==> config.mk <==
export PLATFORM = ihp-sg13g2
export DESIGN_NAME = two_pointer_partition_array
export DESIGN_NICKNAME = d
export VERILOG_FILES = /design/src/rtl/two_pointer_partition_array_pkg.sv /design/src/rtl/two_pointer_partition_array.sv
export SDC_FILE = /design/constraint.sdc
export NUM_CORES = 1
export LEC_CHECK = 0
export BUFFER_PORTS_ARGS = -buffer_cell sg13g2_buf_2
export CORE_UTILIZATION = 45
export CTS_BUF_LIST = sg13g2_buf_8
export DETAILED_ROUTE_END_ITERATION = 8
export MAX_ROUTING_LAYER = Metal4
export PLACE_DENSITY = 0.6
export SLEW_MARGIN = 20
export SYNTH_ARGS = -nofsm -noshare
export SYNTH_HDL_FRONTEND = slang
export SYNTH_SLANG_ARGS = --single-unit
==> constraint.sdc <==
create_clock -name clk -period 3.13 [get_ports clk]
set_input_delay 0.939 -clock clk [delete_from_list [all_inputs] [get_ports clk]]
set_output_delay 0.939 -clock clk [all_outputs]
set_load 0.01 [all_outputs]
==> src/rtl/two_pointer_partition_array_pkg.sv <==
// Shared configuration for the partition block: default element width and half-length.
package two_pointer_partition_array_pkg;

  localparam int unsigned DEF_DATA_WIDTH = 8;
  localparam int unsigned DEF_NUM_DATA   = 8;

endpackage

==> src/rtl/two_pointer_partition_array.sv <==
// Stable two-pointer partition: loads 2*NUM_DATA words, splits them around a pivot into
// order-preserving lo (< pivot) and hi (>= pivot) arrays, then streams both out pairwise.
module two_pointer_partition_array
  import two_pointer_partition_array_pkg::*;
#(
  parameter int unsigned DATA_WIDTH = DEF_DATA_WIDTH,
  parameter int unsigned NUM_DATA   = DEF_NUM_DATA,
  localparam int unsigned CW        = $clog2(2 * NUM_DATA) + 1
) (
  input  logic                  clk,
  input  logic                  rst,
  input  logic                  wr_en,
  input  logic [DATA_WIDTH-1:0] datain,
  input  logic                  compute_start,
  input  logic [DATA_WIDTH-1:0] pivot,
  input  logic                  rd_en,
  output logic [DATA_WIDTH-1:0] dataout_lo,
  output logic [DATA_WIDTH-1:0] dataout_hi,
  output logic                  valid_lo,
  output logic                  valid_hi,
  output logic [CW-1:0]         count_lo,
  output logic [CW-1:0]         count_hi,
  output logic                  done
);

  localparam int unsigned DEPTH = 2 * NUM_DATA;
  localparam int unsigned IW    = $clog2(DEPTH);
  localparam logic [CW-1:0] FULL = CW'(DEPTH);
  localparam logic [CW-1:0] LAST = CW'(DEPTH - 1);

  typedef enum logic [1:0] {
    ST_IDLE    = 2'd0,
    ST_COMPUTE = 2'd1,
    ST_DONE    = 2'd2
  } state_t;

  state_t state_q, state_d;

  logic [DATA_WIDTH-1:0] buff_in [DEPTH];
  logic [DATA_WIDTH-1:0] buff_lo [DEPTH];
  logic [DATA_WIDTH-1:0] buff_hi [DEPTH];

  logic [CW-1:0]         wr_count;
  logic [CW-1:0]         k;
  logic [CW-1:0]         i;
  logic [CW-1:0]         j;
  logic [CW-1:0]         rd_count;
  logic [DATA_WIDTH-1:0] pivot_q;

  logic                  wr_accept;
  logic                  start_accept;
  logic [DATA_WIDTH-1:0] cur;
  logic                  cur_is_lo;
  logic                  rd_lo_hit;
  logic                  rd_hi_hit;
  logic [IW-1:0]         rd_idx;

  // Handshake qualifiers and the element currently being classified.
  always_comb begin
    wr_accept    = (state_q == ST_IDLE) && wr_en && (wr_count != FULL);
    start_accept = (state_q == ST_IDLE) && compute_start && (wr_count == FULL);
    cur          = buff_in[k[IW-1:0]];
    cur_is_lo    = (cur < pivot_q);
    rd_idx       = rd_count[IW-1:0];
    rd_lo_hit    = (rd_count < i);
    rd_hi_hit    = (rd_count < j);
  end

  // Next-state logic; DONE is left only through rst.
  always_comb begin
    state_d = state_q;
    unique case (state_q)
      ST_IDLE:    if (start_accept) state_d = ST_COMPUTE;
      ST_COMPUTE: if (k == LAST) state_d = ST_DONE;
      ST_DONE:    state_d = ST_DONE;
      default:    state_d = ST_IDLE;
    endcase
  end

  // Storage arrays carry no reset; their contents are don't-care until rewritten.
  always_ff @(posedge clk) begin
    if (!rst) begin
      if (wr_accept) buff_in[wr_count[IW-1:0]] <= datain;
      if (state_q == ST_COMPUTE) begin
        if (cur_is_lo) buff_lo[i[IW-1:0]] <= cur;
        else           buff_hi[j[IW-1:0]] <= cur;
      end
    end
  end

  // Control, pointers and registered outputs.
  always_ff @(posedge clk) begin
    if (rst) begin
      state_q    <= ST_IDLE;
      wr_count   <= '0;
      k          <= '0;
      i          <= '0;
      j          <= '0;
      rd_count   <= '0;
      pivot_q    <= '0;
      dataout_lo <= '0;
      dataout_hi <= '0;
      valid_lo   <= 1'b0;
      valid_hi   <= 1'b0;
      done       <= 1'b0;
    end else begin
      state_q <= state_d;
      unique case (state_q)
        ST_IDLE: begin
          if (wr_accept) wr_count <= wr_count + CW'(1);
          if (start_accept) begin
            pivot_q <= pivot;
            k       <= '0;
            i       <= '0;
            j       <= '0;
          end
        end
        ST_COMPUTE: begin
          k <= k + CW'(1);
          if (cur_is_lo) i <= i + CW'(1);
          else           j <= j + CW'(1);
          if (k == LAST) done <= 1'b1;
        end
        ST_DONE: begin
          if (rd_en) begin
            dataout_lo <= rd_lo_hit ? buff_lo[rd_idx] : '0;
            valid_lo   <= rd_lo_hit;
            dataout_hi <= rd_hi_hit ? buff_hi[rd_idx] : '0;
            valid_hi   <= rd_hi_hit;
            if (rd_count != FULL) rd_count <= rd_count + CW'(1);
          end else begin
            valid_lo <= 1'b0;
            valid_hi <= 1'b0;
          end
        end
        default: ;
      endcase
    end
  end

  assign count_lo = i;
  assign count_hi = j;

endmodule

# After elaboration in Yosys (flattened, before gate mapping)
# Memory sizes are Yosys's and may differ from the RTL's. A register that Yosys moved wholly into a read port is not among the register bits.
# Cells that the tools add are included.
# op_classes
add_sub_neg	5
mul	0
n_div	0
n_lt_le_gt_ge	3
n_eq_ne	10
shift	0
mux	30
bitwise_logic	0
reduce_logical	15
# op_table
op	n
$pmux W5 S2	3
$add A5 B1 Y5 const B	5
$mux W4	6
$mux W8	2
$mux W5	3
$mux W1	13
$reduce_and A2 Y1	6
$lt A5 B5 Y1	2
$ne A5 B5 Y1 const B	2
$reduce_and A3 Y1	3
$lt A8 B8 Y1	1
$ne A2 B2 Y1 const B	4
$pmux W2 S3	1
$eq A5 B4 Y1 const B	1
$eq A5 B5 Y1 const B	1
$logic_and A1 B1 Y1	4
$mux W2	2
$eq A2 B1 Y1 const B	1
$eq A2 B2 Y1 const B	1
$logic_not A2 Y1	1
$reduce_bool A2 Y1	1
# totals
ff_bits	54
latchBits	0
ramBits	384
rom_bits	0
inputBits	21
out_inout_bits	29
word_cells	78
memories	3
# memory_table
memory	words	width	read_ports	rd_ports_with_merged_regs	wr	line	source
buff_hi	16	8	1	1	1	two_pointer_partition_array.sv:41	logic [DATA_WIDTH-1:0] buff_hi [DEPTH];
buff_in	16	8	1	1	1	two_pointer_partition_array.sv:39	logic [DATA_WIDTH-1:0] buff_in [DEPTH];
buff_lo	16	8	1	1	1	two_pointer_partition_array.sv:40	logic [DATA_WIDTH-1:0] buff_lo [DEPTH];

# Depth between registers and ports, before layout
# Gate-level depths: netlist (run 1).
# depth
word_depth	7
depth_mapped	17
ltp_nobuf	9

# Least setup slack after synthesis (run 1)
# No wires, ideal clock.
# synth_timing
path_type	register to register
startpoint	reg with a tool-made name
endpoint	mem buff_lo[4][0] (netlist name)
setup_time_ns	0.122
t_arrival_ns	1.882
required_time_ns	3.008
slack_ns	1.126
path_stages_with_launch	16
n_path_buf	8
synth_period_minus_slack_ns	2.004
cell_sequence	dfrbpq_1 buf_8 buf_16 buf_16 mux4_1 mux4_1 buf_4 a22oi_1 a21o_2 buf_8 and3_2 buf_8 buf_16 and4_1 buf_8 mux2_1
# synth_lines
item	line
to (decl)	two_pointer_partition_array.sv:40

==> results of run 1 <==
[power by group through the flow]
stage | logic, mW | registers [mW] | clock network [mW]
after floorplan | 0.390 | 7.96 | 0
after global placement | 0.530 | 7.98 | 0
after detailed placement | 0.537 | 7.99 | 0
after CTS | 0.540 | 7.90 | 2.98
after global routing | 0.605 | 7.90 | 3.18
final | 0.539 | 7.90 | 2.93
[cell type report]
cell class	instances	area [sq um]	share of cell area, %
Clock inverter	2	10.9	0.0251
Sequential cell	446	21800	50.5
Tie cell	446	3240	7.48
Multi-Input combinational cell	840	14900	34.3
Timing Repair Buffer	204	1620	3.74
Clock buffer	65	1530	3.54
Inverter	30	171	0.394
[state kept, by name, summed over array words and instances (netlist names), 5 cells and up, named ones only]
name / flops
buff_hi: 128
buff_lo: 128
count_hi: 5
rd_count: 5
dataout_lo: 8
count_lo: 5
buff_in: 128
dataout_hi: 8
pivot_q: 8
wr_count: 5
k: 5
[kinds of logic after synthesis]
logic type / synth area share [%]
mux: 30.3
flops: 56.1
simple gates: 5.58
buf+inv: 5.66
compound gates: 2.02
xor+xnor: 0.336
other cells: 0.0186
[final timing paths]
kind / to / slack [ns]
hold reg to reg: done$_SDFFE_PP0P_ / 0.29
hold / removal: done$_SDFFE_PP0P_ / 0.29
setup reg to reg: buff_hi[11][4]$_DFFE_PP_ / 0.26
setup / recovery: buff_hi[11][4]$_DFFE_PP_ / 0.26
[per-layer routing]
layer / track usage [%] / vias to the layer above
Metal5: - / -
Metal4: 0.137 / 0
Metal3: 13.9 / 132
Metal2: 20.4 / 5784
Metal1: - / 6526
[worst max-delay path, delay by kind of cell, from the launching register on]
kind	cells	cell delay, ns
muxes	3	0.78
and+or+nand+nor	4	0.55
DFF	1	0.32
buffers and inverters	4	0.89
AOI/OAI and AO/OA	1	0.20
[cell usage after synthesis (all sizes together) (9+ instances only)]
cell type  instances  area share (%)
nor2              67             1.2
a22oi             22            0.61
inv               30            0.44
buf              182             5.2
nand3b             9            0.29
a21oi             34            0.81
and3               9            0.29
nor4              12            0.53
nand3             28            0.65
mux2             395              18
nand2             52            0.97
mux4             121              12
dfrbpq           446              56
o21ai             12            0.28
nand4              9            0.25
nor3              20            0.48
[metrics by stage]
stage	instances	power (mW)
after detailed placement	1966	8.52
final	2033	11.4
after floorplan	1944	8.35
after CTS	2033	11.4
after global placement	1966	8.51
after global routing	2033	11.7
==> results by group, run 1 <==
Pwr
  – Leak Pwr: 2870 nW
  – Seq pwr share: 69.5%
  – Max IR drop VDD: 3470 uV
  – Combinational power share: 4.7%
  – P per Cell Area: between 200 and 300 nW/um^2
  – Sw frac: 15.8%
  – Total net switching power: 1.79 mW
  – Clock network power share: 25.8%
  – Pint: 9.58 mW

Run status
  – Status: finished clean

Final layout
  – Post-layout util: 50.6%
  – Area Overhead vs Synth: 11.2%
  – Final #Nets: 2054
  – Most frequent cells in the layout: 446 x dfrbpq_1, 446 x tiehi, 395 x mux2_1
  – Design Area, Final: 43300 sq um
  – Diodes inserted: 0
  – Share of layout cells above drive strength 1: 7.03%
  – Fillers: ~4500

Worst setup path
  – Worst Setup End Kind: flip-flop
  – WS Path Type: flip-flop to flip-flop
  – Reg2Reg Depth: 12
  – Worst-path fanout max: 8
  – Critical path launch point type: flip-flop
  – CP required: 3.33 ns
  – Critical path arrival: 3.07 ns
  – Worst path max stage delay: 0.34 ns
  – CP Cell Sequence: buf_8 -> buf_1 -> mux4_1 -> mux4_1 -> nand2b_2 -> nand3_1 -> nand3_1 -> a21oi_2 -> buf_1 -> nand3_1 -> buf_1 -> mux2_1
  – Crit-path slowest cell: mux4_1

Floorplan
  – Die height: 329 microns
  – Top-Level Pins: 50
  – Well Taps: 0
  – Die area: 108000 sq um
  – Die width: 329 microns
  – Row cnt: 77
  – Core ar.: 85500 sq um
  – Initial Util: a little under half

Placed design
  – Setup WS pre-CTS: around 0.26 ns
  – Placed Area: 41700 sq um
  – # port buffers: 49
  – GP Congestion: 0.573
  – DP HPWL: 51700 microns

GRT
  – Global Route Usage Sum: 11.7%
  – GRT overflow: 0
  – Vias in the first global route: 13600
  – Initial antenna violation count: 0
  – First-pass GRT wire length: between 100000 and 150000 microns
  – Largest net degree at the start of global routing: 9

CTS
  – Clock sink count: 446
  – Clock tree buffer depth: 3
  – TritonCTS clock tree: done
  – CTS Hold Bufs: 0
  – Worst skew pair latency: 0.32 ns
  – Post-CTS sizing: 0
  – Root Buffer Master: buf_8
  – Clock buffers created by TritonCTS: 65
  – Clock Pin Slew Worst Setup and Hold Paths: about 0.030 ns
  – Post-CTS setup buffer count: 0
  – H-Tree Depth: 3

Yosys
  – Ys flop type: dfrbpq_1
  – Sequential area share after synthesis: approximately 56%
  – Post-Syn Instances: between 1000 and 1500
  – Synth cell types: 40
  – Post-Syn Area: 38900 sq um
  – Number of synthesized register bits: between 400 and 500
  – Syn Area/Cell: 26.0 sq um
  – Yosys warning count: 1

Timing
  – Final hold slack: 0.293 ns
  – F_max: 348 MHz
  – Final setup viols: 0
  – TNS Setup: 0 ns
  – Fin worst setup slack: 0.256 ns
  – Max Clock Skew: 0.0114 ns
  – Tmin final: 2.87 ns
  – RSZ-0062 raised after global routing: false
  – Max-fanout violation count: 0
  – Fin crit share: 91.8%
  – Max-slew violation count: 0
  – Worst rel slew slack: 76.7%
  – Worst slew pin tran: 0.585 ns
  – Hold Vio Cnt, Final: 0

Drt
  – Via count: 12400
  – Drt pass-1 iters: 5
  – Post-route antenna net violation count: 0
  – Routed wl Metal4: 1110 microns
  – Routed wire length: between 70000 and 80000 microns
  – Metal2 wire length: 37100 microns
  – Iter 0 DRT Violations: 515
  – Uppermost layer routed: Metal4
  – Drt via density: 6.12
  – Number of remaining DRC errors: 0
  – Metal3 WL post-DR: 31800 microns
  – WL/cell: 34.4 microns

Job
  – Total of max-cap violations: 0

Worst hold path
  – Hold_sp: done$_SDFFE_PP0P_
  – HP Class: flip-flop to flip-flop
  – Hold depth: 2
No activity file was read; power rests on OpenSTA's default activity.
==> run 2, diff against run 1 <==
--- a/config.mk
+++ b/config.mk
@@ -5,7 +5,7 @@
 export SDC_FILE = /design/constraint.sdc
 export NUM_CORES = 1
 export LEC_CHECK = 0
-export BUFFER_PORTS_ARGS = -buffer_cell sg13g2_buf_2
+export BUFFER_PORTS_ARGS = -buffer_cell sg13g2_buf_1
 export CORE_UTILIZATION = 45
 export CTS_BUF_LIST = sg13g2_buf_8
 export DETAILED_ROUTE_END_ITERATION = 8
==> run 2 against run 1 <==
Against the previous run: power about the same; design area about the same; global-route usage down 0.058 points; non-clock buffer count up 3; critical path depth up 1; utilization about the same; clock-buffer cell count unchanged; hold slack worse by 0.0050 ns; clock skew down 0.0035 ns.
==> results by group, run 2 (synthesis results as in run 1) <==
GRT
  – Global routing usage on Metal2: 20.1% (-0.32 points)
  – Top Usage Layer GRT: Metal2
  – Metal3 GRT Util: 14.0% (+0.10 points)
  – First-pass GRT wire length: 104000 microns (-0.41%)
  – Vias in the first global route: 13600 (-0.088%)
  – Initial antenna violation count: 0 (unchanged)
  – GRT overflow: 0 (unchanged)
  – Metal4 usage: 0.141% (+0.0039 points)
  – Largest net degree at the start of global routing: 9 (unchanged)
  – Global Route Usage Sum: 11.6% (-0.058 points)

Job
  – Total of max-cap violations: 0 (unchanged)

CTS
  – H-Tree Depth: 3 (unchanged)
  – Post-CTS setup buffer count: 0 (unchanged)
  – TritonCTS clock tree: done
  – Clock buffers created by TritonCTS: 65 (unchanged)
  – Root Buffer Master: buf_8
  – Clock sink count: 446 (unchanged)
  – CTS Hold Bufs: 0 (unchanged)
  – Post-CTS sizing: 0 (unchanged)
  – Worst skew pair latency: 0.32 ns (about the same)
  – Clock tree buffer depth: 3 (unchanged)
  – Clock Pin Slew Worst Setup and Hold Paths: 0.03 ns (about the same)

Placed design
  – Dpl cells: 1969 (+0.15%)
  – GP Congestion: 0.573 (about the same)
  – # port buffers: 49 (unchanged)
  – DP HPWL: 51900 microns (+0.31%)

Drt
  – Routed wire length: 69800 microns (-0.29%)
  – Via count: 12300 (-1.2%)
  – WL/cell: 34.3 microns (-0.44%)
  – Post-route antenna net violation count: 0 (unchanged)
  – Drt pass-1 iters: 4 (-1)
  – Number of remaining DRC errors: 0 (unchanged)
  – Iter 0 DRT Violations: 560 (+8.7%)
  – Drt via density: 6.04 (-1.3%)

Worst setup path
  – Critical path arrival: 3.00 ns (-0.07 ns)
  – Reg2Reg Depth: 13 (+1)
  – CP required: 3.33 ns (about the same)
  – Worst Setup End Kind: flip-flop
  – WS Path Type: flip-flop to flip-flop
  – Worst-path fanout max: 8 (unchanged)
  – Critical path launch point type: flip-flop

Final layout
  – Final #Nets: 2057 (+0.15%)
  – Most frequent cells in the layout: 446 x dfrbpq_1, 446 x tiehi, 395 x mux2_1
  – Post-Layout Cell Count: 2036 (+0.15%)
  – Area Overhead vs Synth: 11.2% (about the same)
  – Share of layout cells above drive strength 1: 4.67% (-2.4 points)
  – Diodes inserted: 0 (unchanged)

Floorplan
  – Row cnt: 77 (unchanged)
  – Die height: 329 microns (unchanged)
  – Core ar.: 85500 sq um (unchanged)
  – Top-Level Pins: 50 (unchanged)
  – Well Taps: 0 (unchanged)
  – Initial Util: 45.5% (unchanged)
  – Die area: 108000 sq um (unchanged)
  – Die width: 329 microns (unchanged)

Pwr
  – Max IR drop VDD: 3760 uV (+8.4%)
  – Leak Pwr: 2870 nW (-0.20%)
  – P per Cell Area: 263 nW/um^2 (about the same)

Worst hold path
  – Hold depth: 2 (unchanged)
  – HP Class: flip-flop to flip-flop

Timing
  – Tmin final: 2.80 ns (-0.0722 ns)
  – Max-slew violation count: 0 (unchanged)
  – Fin crit share: 89.5% (-2.3 points)
  – Max Clock Skew: 0.00787 ns (-0.00350 ns)
  – Worst rel slew slack: 73.5% (-3.2 points)
  – Max-fanout violation count: 0 (unchanged)
  – RSZ-0062 raised after global routing: false
  – Final setup viols: 0 (unchanged)
  – F_max: 357 MHz (+2.6%)
  – TNS Setup: 0 ns (unchanged)
  – Hold Vio Cnt, Final: 0 (unchanged)
  – Worst slew pin tran: 0.665 ns (+0.0799 ns)

Run status
  – Status: finished clean
-- run 2: worst paths after layout --
kind / startpoint / endpoint / slack [ns]
worst max-delay path: flip-flop / buff_lo[15][7]$_DFFE_PP_ / 0.33
worst min register to register: done$_SDFFE_PP0P_ / done$_SDFFE_PP0P_ / 0.29
worst min-delay path: done$_SDFFE_PP0P_ / done$_SDFFE_PP0P_ / 0.29
worst max register to register: flip-flop / buff_lo[15][7]$_DFFE_PP_ / 0.33
-- run 2: worst max-delay path: stages, from the launching register on --
cell	delay (ns)
dfrbpq_1	0.35
buf_16	0.16
buf_2	0.17
mux4_1	0.18
mux2_1	0.18
and3_1	0.11
a221oi_1	0.09
a21o_1	0.16
a21o_2	0.15
and3_2	0.20
buf_1	0.14
buf_1	0.15
and4_1	0.41
mux2_1	0.23
-- run 2: through the flow --
| step | power [mW] | utilization [%] | area, sq um | hold WS (ns) | setup slack (ns) |
|---|---|---|---|---|---|
| finish | 11.4 | 50.6 | 43300 | 0.288 | 0.328 |
| global route | 11.7 | 50.6 | 43300 | 0.324 | 0.134 |
| CTS | 11.4 | 50.6 | 43300 | 0.295 | 0.284 |
| detailed placement | 8.52 | 48.8 | 41700 | 0.284 | 0.303 |
| global placement | 8.52 | 48.8 | 41700 | 0.283 | 0.351 |
| floorplan | 8.35 | - | 42200 | 0.278 | 1.13 |
-- run 2: layout make-up --
| cell class | instances | area [sq um] |
|---|---|---|
| tie cells | 446 | 3240 |
| repair buffers | 207 | 1610 |
| fillers | 4560 | 42200 |
| inverters | 30 | 171 |
| multi-input cells | 840 | 14900 |
| clock buffers | 65 | 1530 |
| flip-flops and latches | 446 | 21800 |
| clock inverters | 2 | 10.9 |
-- run 2: layer usage --
layer / part of all wire (%) / wire [microns]
Metal4: 1.7 / 1160
Metal3: 46 / 32000
Metal2: 52 / 36600
Metal5: 0 / 0
-- run 2: power breakdown --
group | switching (mW) | total [mW] | internal [mW]
logic | 0.347 | 0.537 | 0.190
registers | 0.0481 | 7.91 | 7.86
clock network | 1.40 | 2.94 | 1.53
total | 1.80 | 11.4 | 9.58
==> run 3, diff against run 2 <==
--- a/config.mk
+++ b/config.mk
@@ -6,6 +6,8 @@
 export NUM_CORES = 1
 export LEC_CHECK = 0
 export BUFFER_PORTS_ARGS = -buffer_cell sg13g2_buf_1
+export CAP_MARGIN = 20
+export CORE_MARGIN = 25
 export CORE_UTILIZATION = 45
 export CTS_BUF_LIST = sg13g2_buf_8
 export DETAILED_ROUTE_END_ITERATION = 8
==> run 3 against run 2 <==
Against the previous run: power fell by 0.18%; critical path depth fell by 2; clock skew rose by 0.0047 ns; routed wire length rose by 1.2%; first-iteration DRC count fell by 24%; hold slack improved by 0.0048 ns; critical endpoint is now buff_lo[15][5]$_DFFE_PP_.
==> results by group, run 3 (synthesis results as in run 1) <==
CTS
  – CTS Hold Bufs: 0 (unchanged)
  – Root Buffer Master: buf_8
  – TritonCTS clock tree: done
  – Post-CTS setup buffer count: 0 (unchanged)
  – Clock tree buffer depth: 3 (unchanged)
  – Worst skew pair latency: 0.32 ns (about the same)
  – Post-CTS sizing: 0 (unchanged)
  – H-Tree Depth: 3 (unchanged)
  – Clock buffers created by TritonCTS: 65 (unchanged)
  – Clock sink count: 446 (unchanged)
  – Clock Pin Slew Worst Setup and Hold Paths: 0.03 ns (about the same)

Drt
  – Post-route antenna net violation count: 0 (unchanged)
  – Drt pass-1 iters: 4 (unchanged)
  – Routed wire length: 70600 microns (+1.2%)
  – Iter 0 DRT Violations: 428 (-24%)
  – Number of remaining DRC errors: 0 (unchanged)
  – Routed wl Metal4: 586 microns (-50%)
  – Metal2 wire length: 38400 microns (+5.0%)
  – Drt via density: 6.05 (+0.25%)
  – Metal3 WL post-DR: 31600 microns (-1.4%)
  – WL/cell: 34.8 microns (+1.4%)
  – Via count: 12300 (unchanged)

Floorplan
  – Initial Util: 45.6% (+0.075 points)
  – Die width: 344 microns (+4.6%)
  – Well Taps: 0 (unchanged)
  – Top-Level Pins: 50 (unchanged)
  – Core ar.: 85400 sq um (-0.16%)
  – Row cnt: 77 (unchanged)
  – Die height: 344 microns (+4.6%)
  – Die area: 118000 sq um (+9.3%)

GRT
  – Global Route Usage Sum: 10.8% (-0.78 points)
  – Largest net degree at the start of global routing: 9 (unchanged)
  – GRT overflow: 0 (unchanged)
  – Initial antenna violation count: 0 (unchanged)
  – First-pass GRT wire length: 106000 microns (+1.6%)
  – Vias in the first global route: 13600 (-0.10%)

Timing
  – Max Clock Skew: 0.0126 ns (+0.00470 ns)
  – TNS Setup: 0 ns (unchanged)
  – Fin crit share: 89.0% (-0.47 points)
  – Tmin final: 2.79 ns (-0.0148 ns)
  – RSZ-0062 raised after global routing: false
  – Hold Vio Cnt, Final: 0 (unchanged)
  – Final setup viols: 0 (unchanged)
  – Worst slew pin tran: 0.684 ns (+0.0192 ns)
  – Final hold slack: 0.293 ns (+0.00477 ns)
  – F_max: 359 MHz (+0.53%)
  – Max-fanout violation count: 0 (unchanged)
  – Worst rel slew slack: 72.7% (-0.77 points)
  – Max-slew violation count: 0 (unchanged)

Worst setup path
  – Worst path max stage delay: 0.41 ns (about the same)
  – CP required: 3.33 ns (about the same)
  – R2R setup slack: 0.34 ns (about the same)
  – Worst Setup End Kind: flip-flop
  – Critical path arrival: 2.99 ns (about the same)
  – Worst-path fanout max: 8 (unchanged)
  – Crit-path slowest cell: and4_1
  – Crit path buf inv count: 4 (unchanged)
  – Cell family with most CP delay: multiplexers
  – CP Cell Sequence: buf_8 -> buf_2 -> mux4_1 -> mux4_1 -> a22oi_1 -> a21o_2 -> and3_2 -> buf_2 -> buf_1 -> and4_1 -> mux2_1
  – WS Path Type: flip-flop to flip-flop
  – Critical path launch point type: flip-flop

Placed design
  – GP Congestion: 0.588 (+2.6%)
  – Dpl cells: 1964 (-0.25%)
  – DP HPWL: 53000 microns (+2.1%)
  – # port buffers: 49 (unchanged)

Job
  – Total of max-cap violations: 0 (unchanged)

Pwr
  – Max IR drop VDD: 2430 uV (-35%)
  – P per Cell Area: 263 nW/um^2 (about the same)
  – Leak Pwr: 2860 nW (-0.27%)

Final layout
  – Area Overhead vs Synth: 11.0%
  – Share of layout cells above drive strength 1: 4.97% (+0.31 points)
  – Fillers: 4549 (-0.24%)
  – Diodes inserted: 0 (unchanged)
  – Final #Nets: 2052 (-0.24%)
  – Post-Layout Cell Count: 2031 (-0.25%)
  – Most frequent cells in the layout: 446 x dfrbpq_1, 446 x tiehi, 395 x mux2_1

Worst hold path
  – HP Class: flip-flop to flip-flop

Run status
  – Status: finished clean
run 3: layout make-up:
cell class	count	area, sq um	area share, %
timing repair buffer	202	1550	3.58
sequential	446	21800	50.6
clock buffer	65	1530	3.55
clock inverter	2	10.9	0.0252
inverter	30	171	0.395
multi-input combinational	840	14900	34.4
tie	446	3240	7.49
run 3: power by group:
group | switching (mW) | internal (mW) | total, mW
clock network | 1.38 | 1.53 | 2.92
registers | 0.0514 | 7.86 | 7.91
logic | 0.341 | 0.191 | 0.532
total | 1.78 | 9.58 | 11.4
run 3: per-stage QoR:
step | util [%] | setup WS, ns | cell area, sq um | power (mW)
2_1_floorplan | - | 1.13 | 42200 | 8.35
3_3_place_gp | 48.8 | 0.404 | 41700 | 8.52
3_5_place_dp | 48.8 | 0.330 | 41700 | 8.52
4_1_cts | 50.6 | 0.316 | 43200 | 11.4
5_1_grt | 50.6 | 0.135 | 43200 | 11.7
6_report | 50.6 | 0.343 | 43200 | 11.4
run 3: path summary, 6_finish.rpt:
path / start / end / cells past startpoint
max: flip-flop / buff_lo[15][5]$_DFFE_PP_ / 11
min: done$_SDFFE_PP0P_ / done$_SDFFE_PP0P_ / 2
max reg2reg: flip-flop / buff_lo[15][5]$_DFFE_PP_ / 11
min reg2reg: done$_SDFFE_PP0P_ / done$_SDFFE_PP0P_ / 2
run 3: worst reg2reg max path, delay by kind of cell, from the launching register on:
kind                   cells  stage delay [ns]
buffers and inverters      4             0.62
flip-flops                 1             0.27
AND/OR/NAND/NOR            2             0.63
multiplexers               3             0.83
AO/OA/AOI/OAI              2             0.32
run 3: per-layer routing:
metal / share of wire [%] / track usage (%) / up-vias
Metal5: 0 / - / -
Metal4: 0.83 / 0.0504 / 0
Metal3: 45 / 12.8 / 104
Metal2: 54 / 19.1 / 5655
Metal1: - / - / 6536
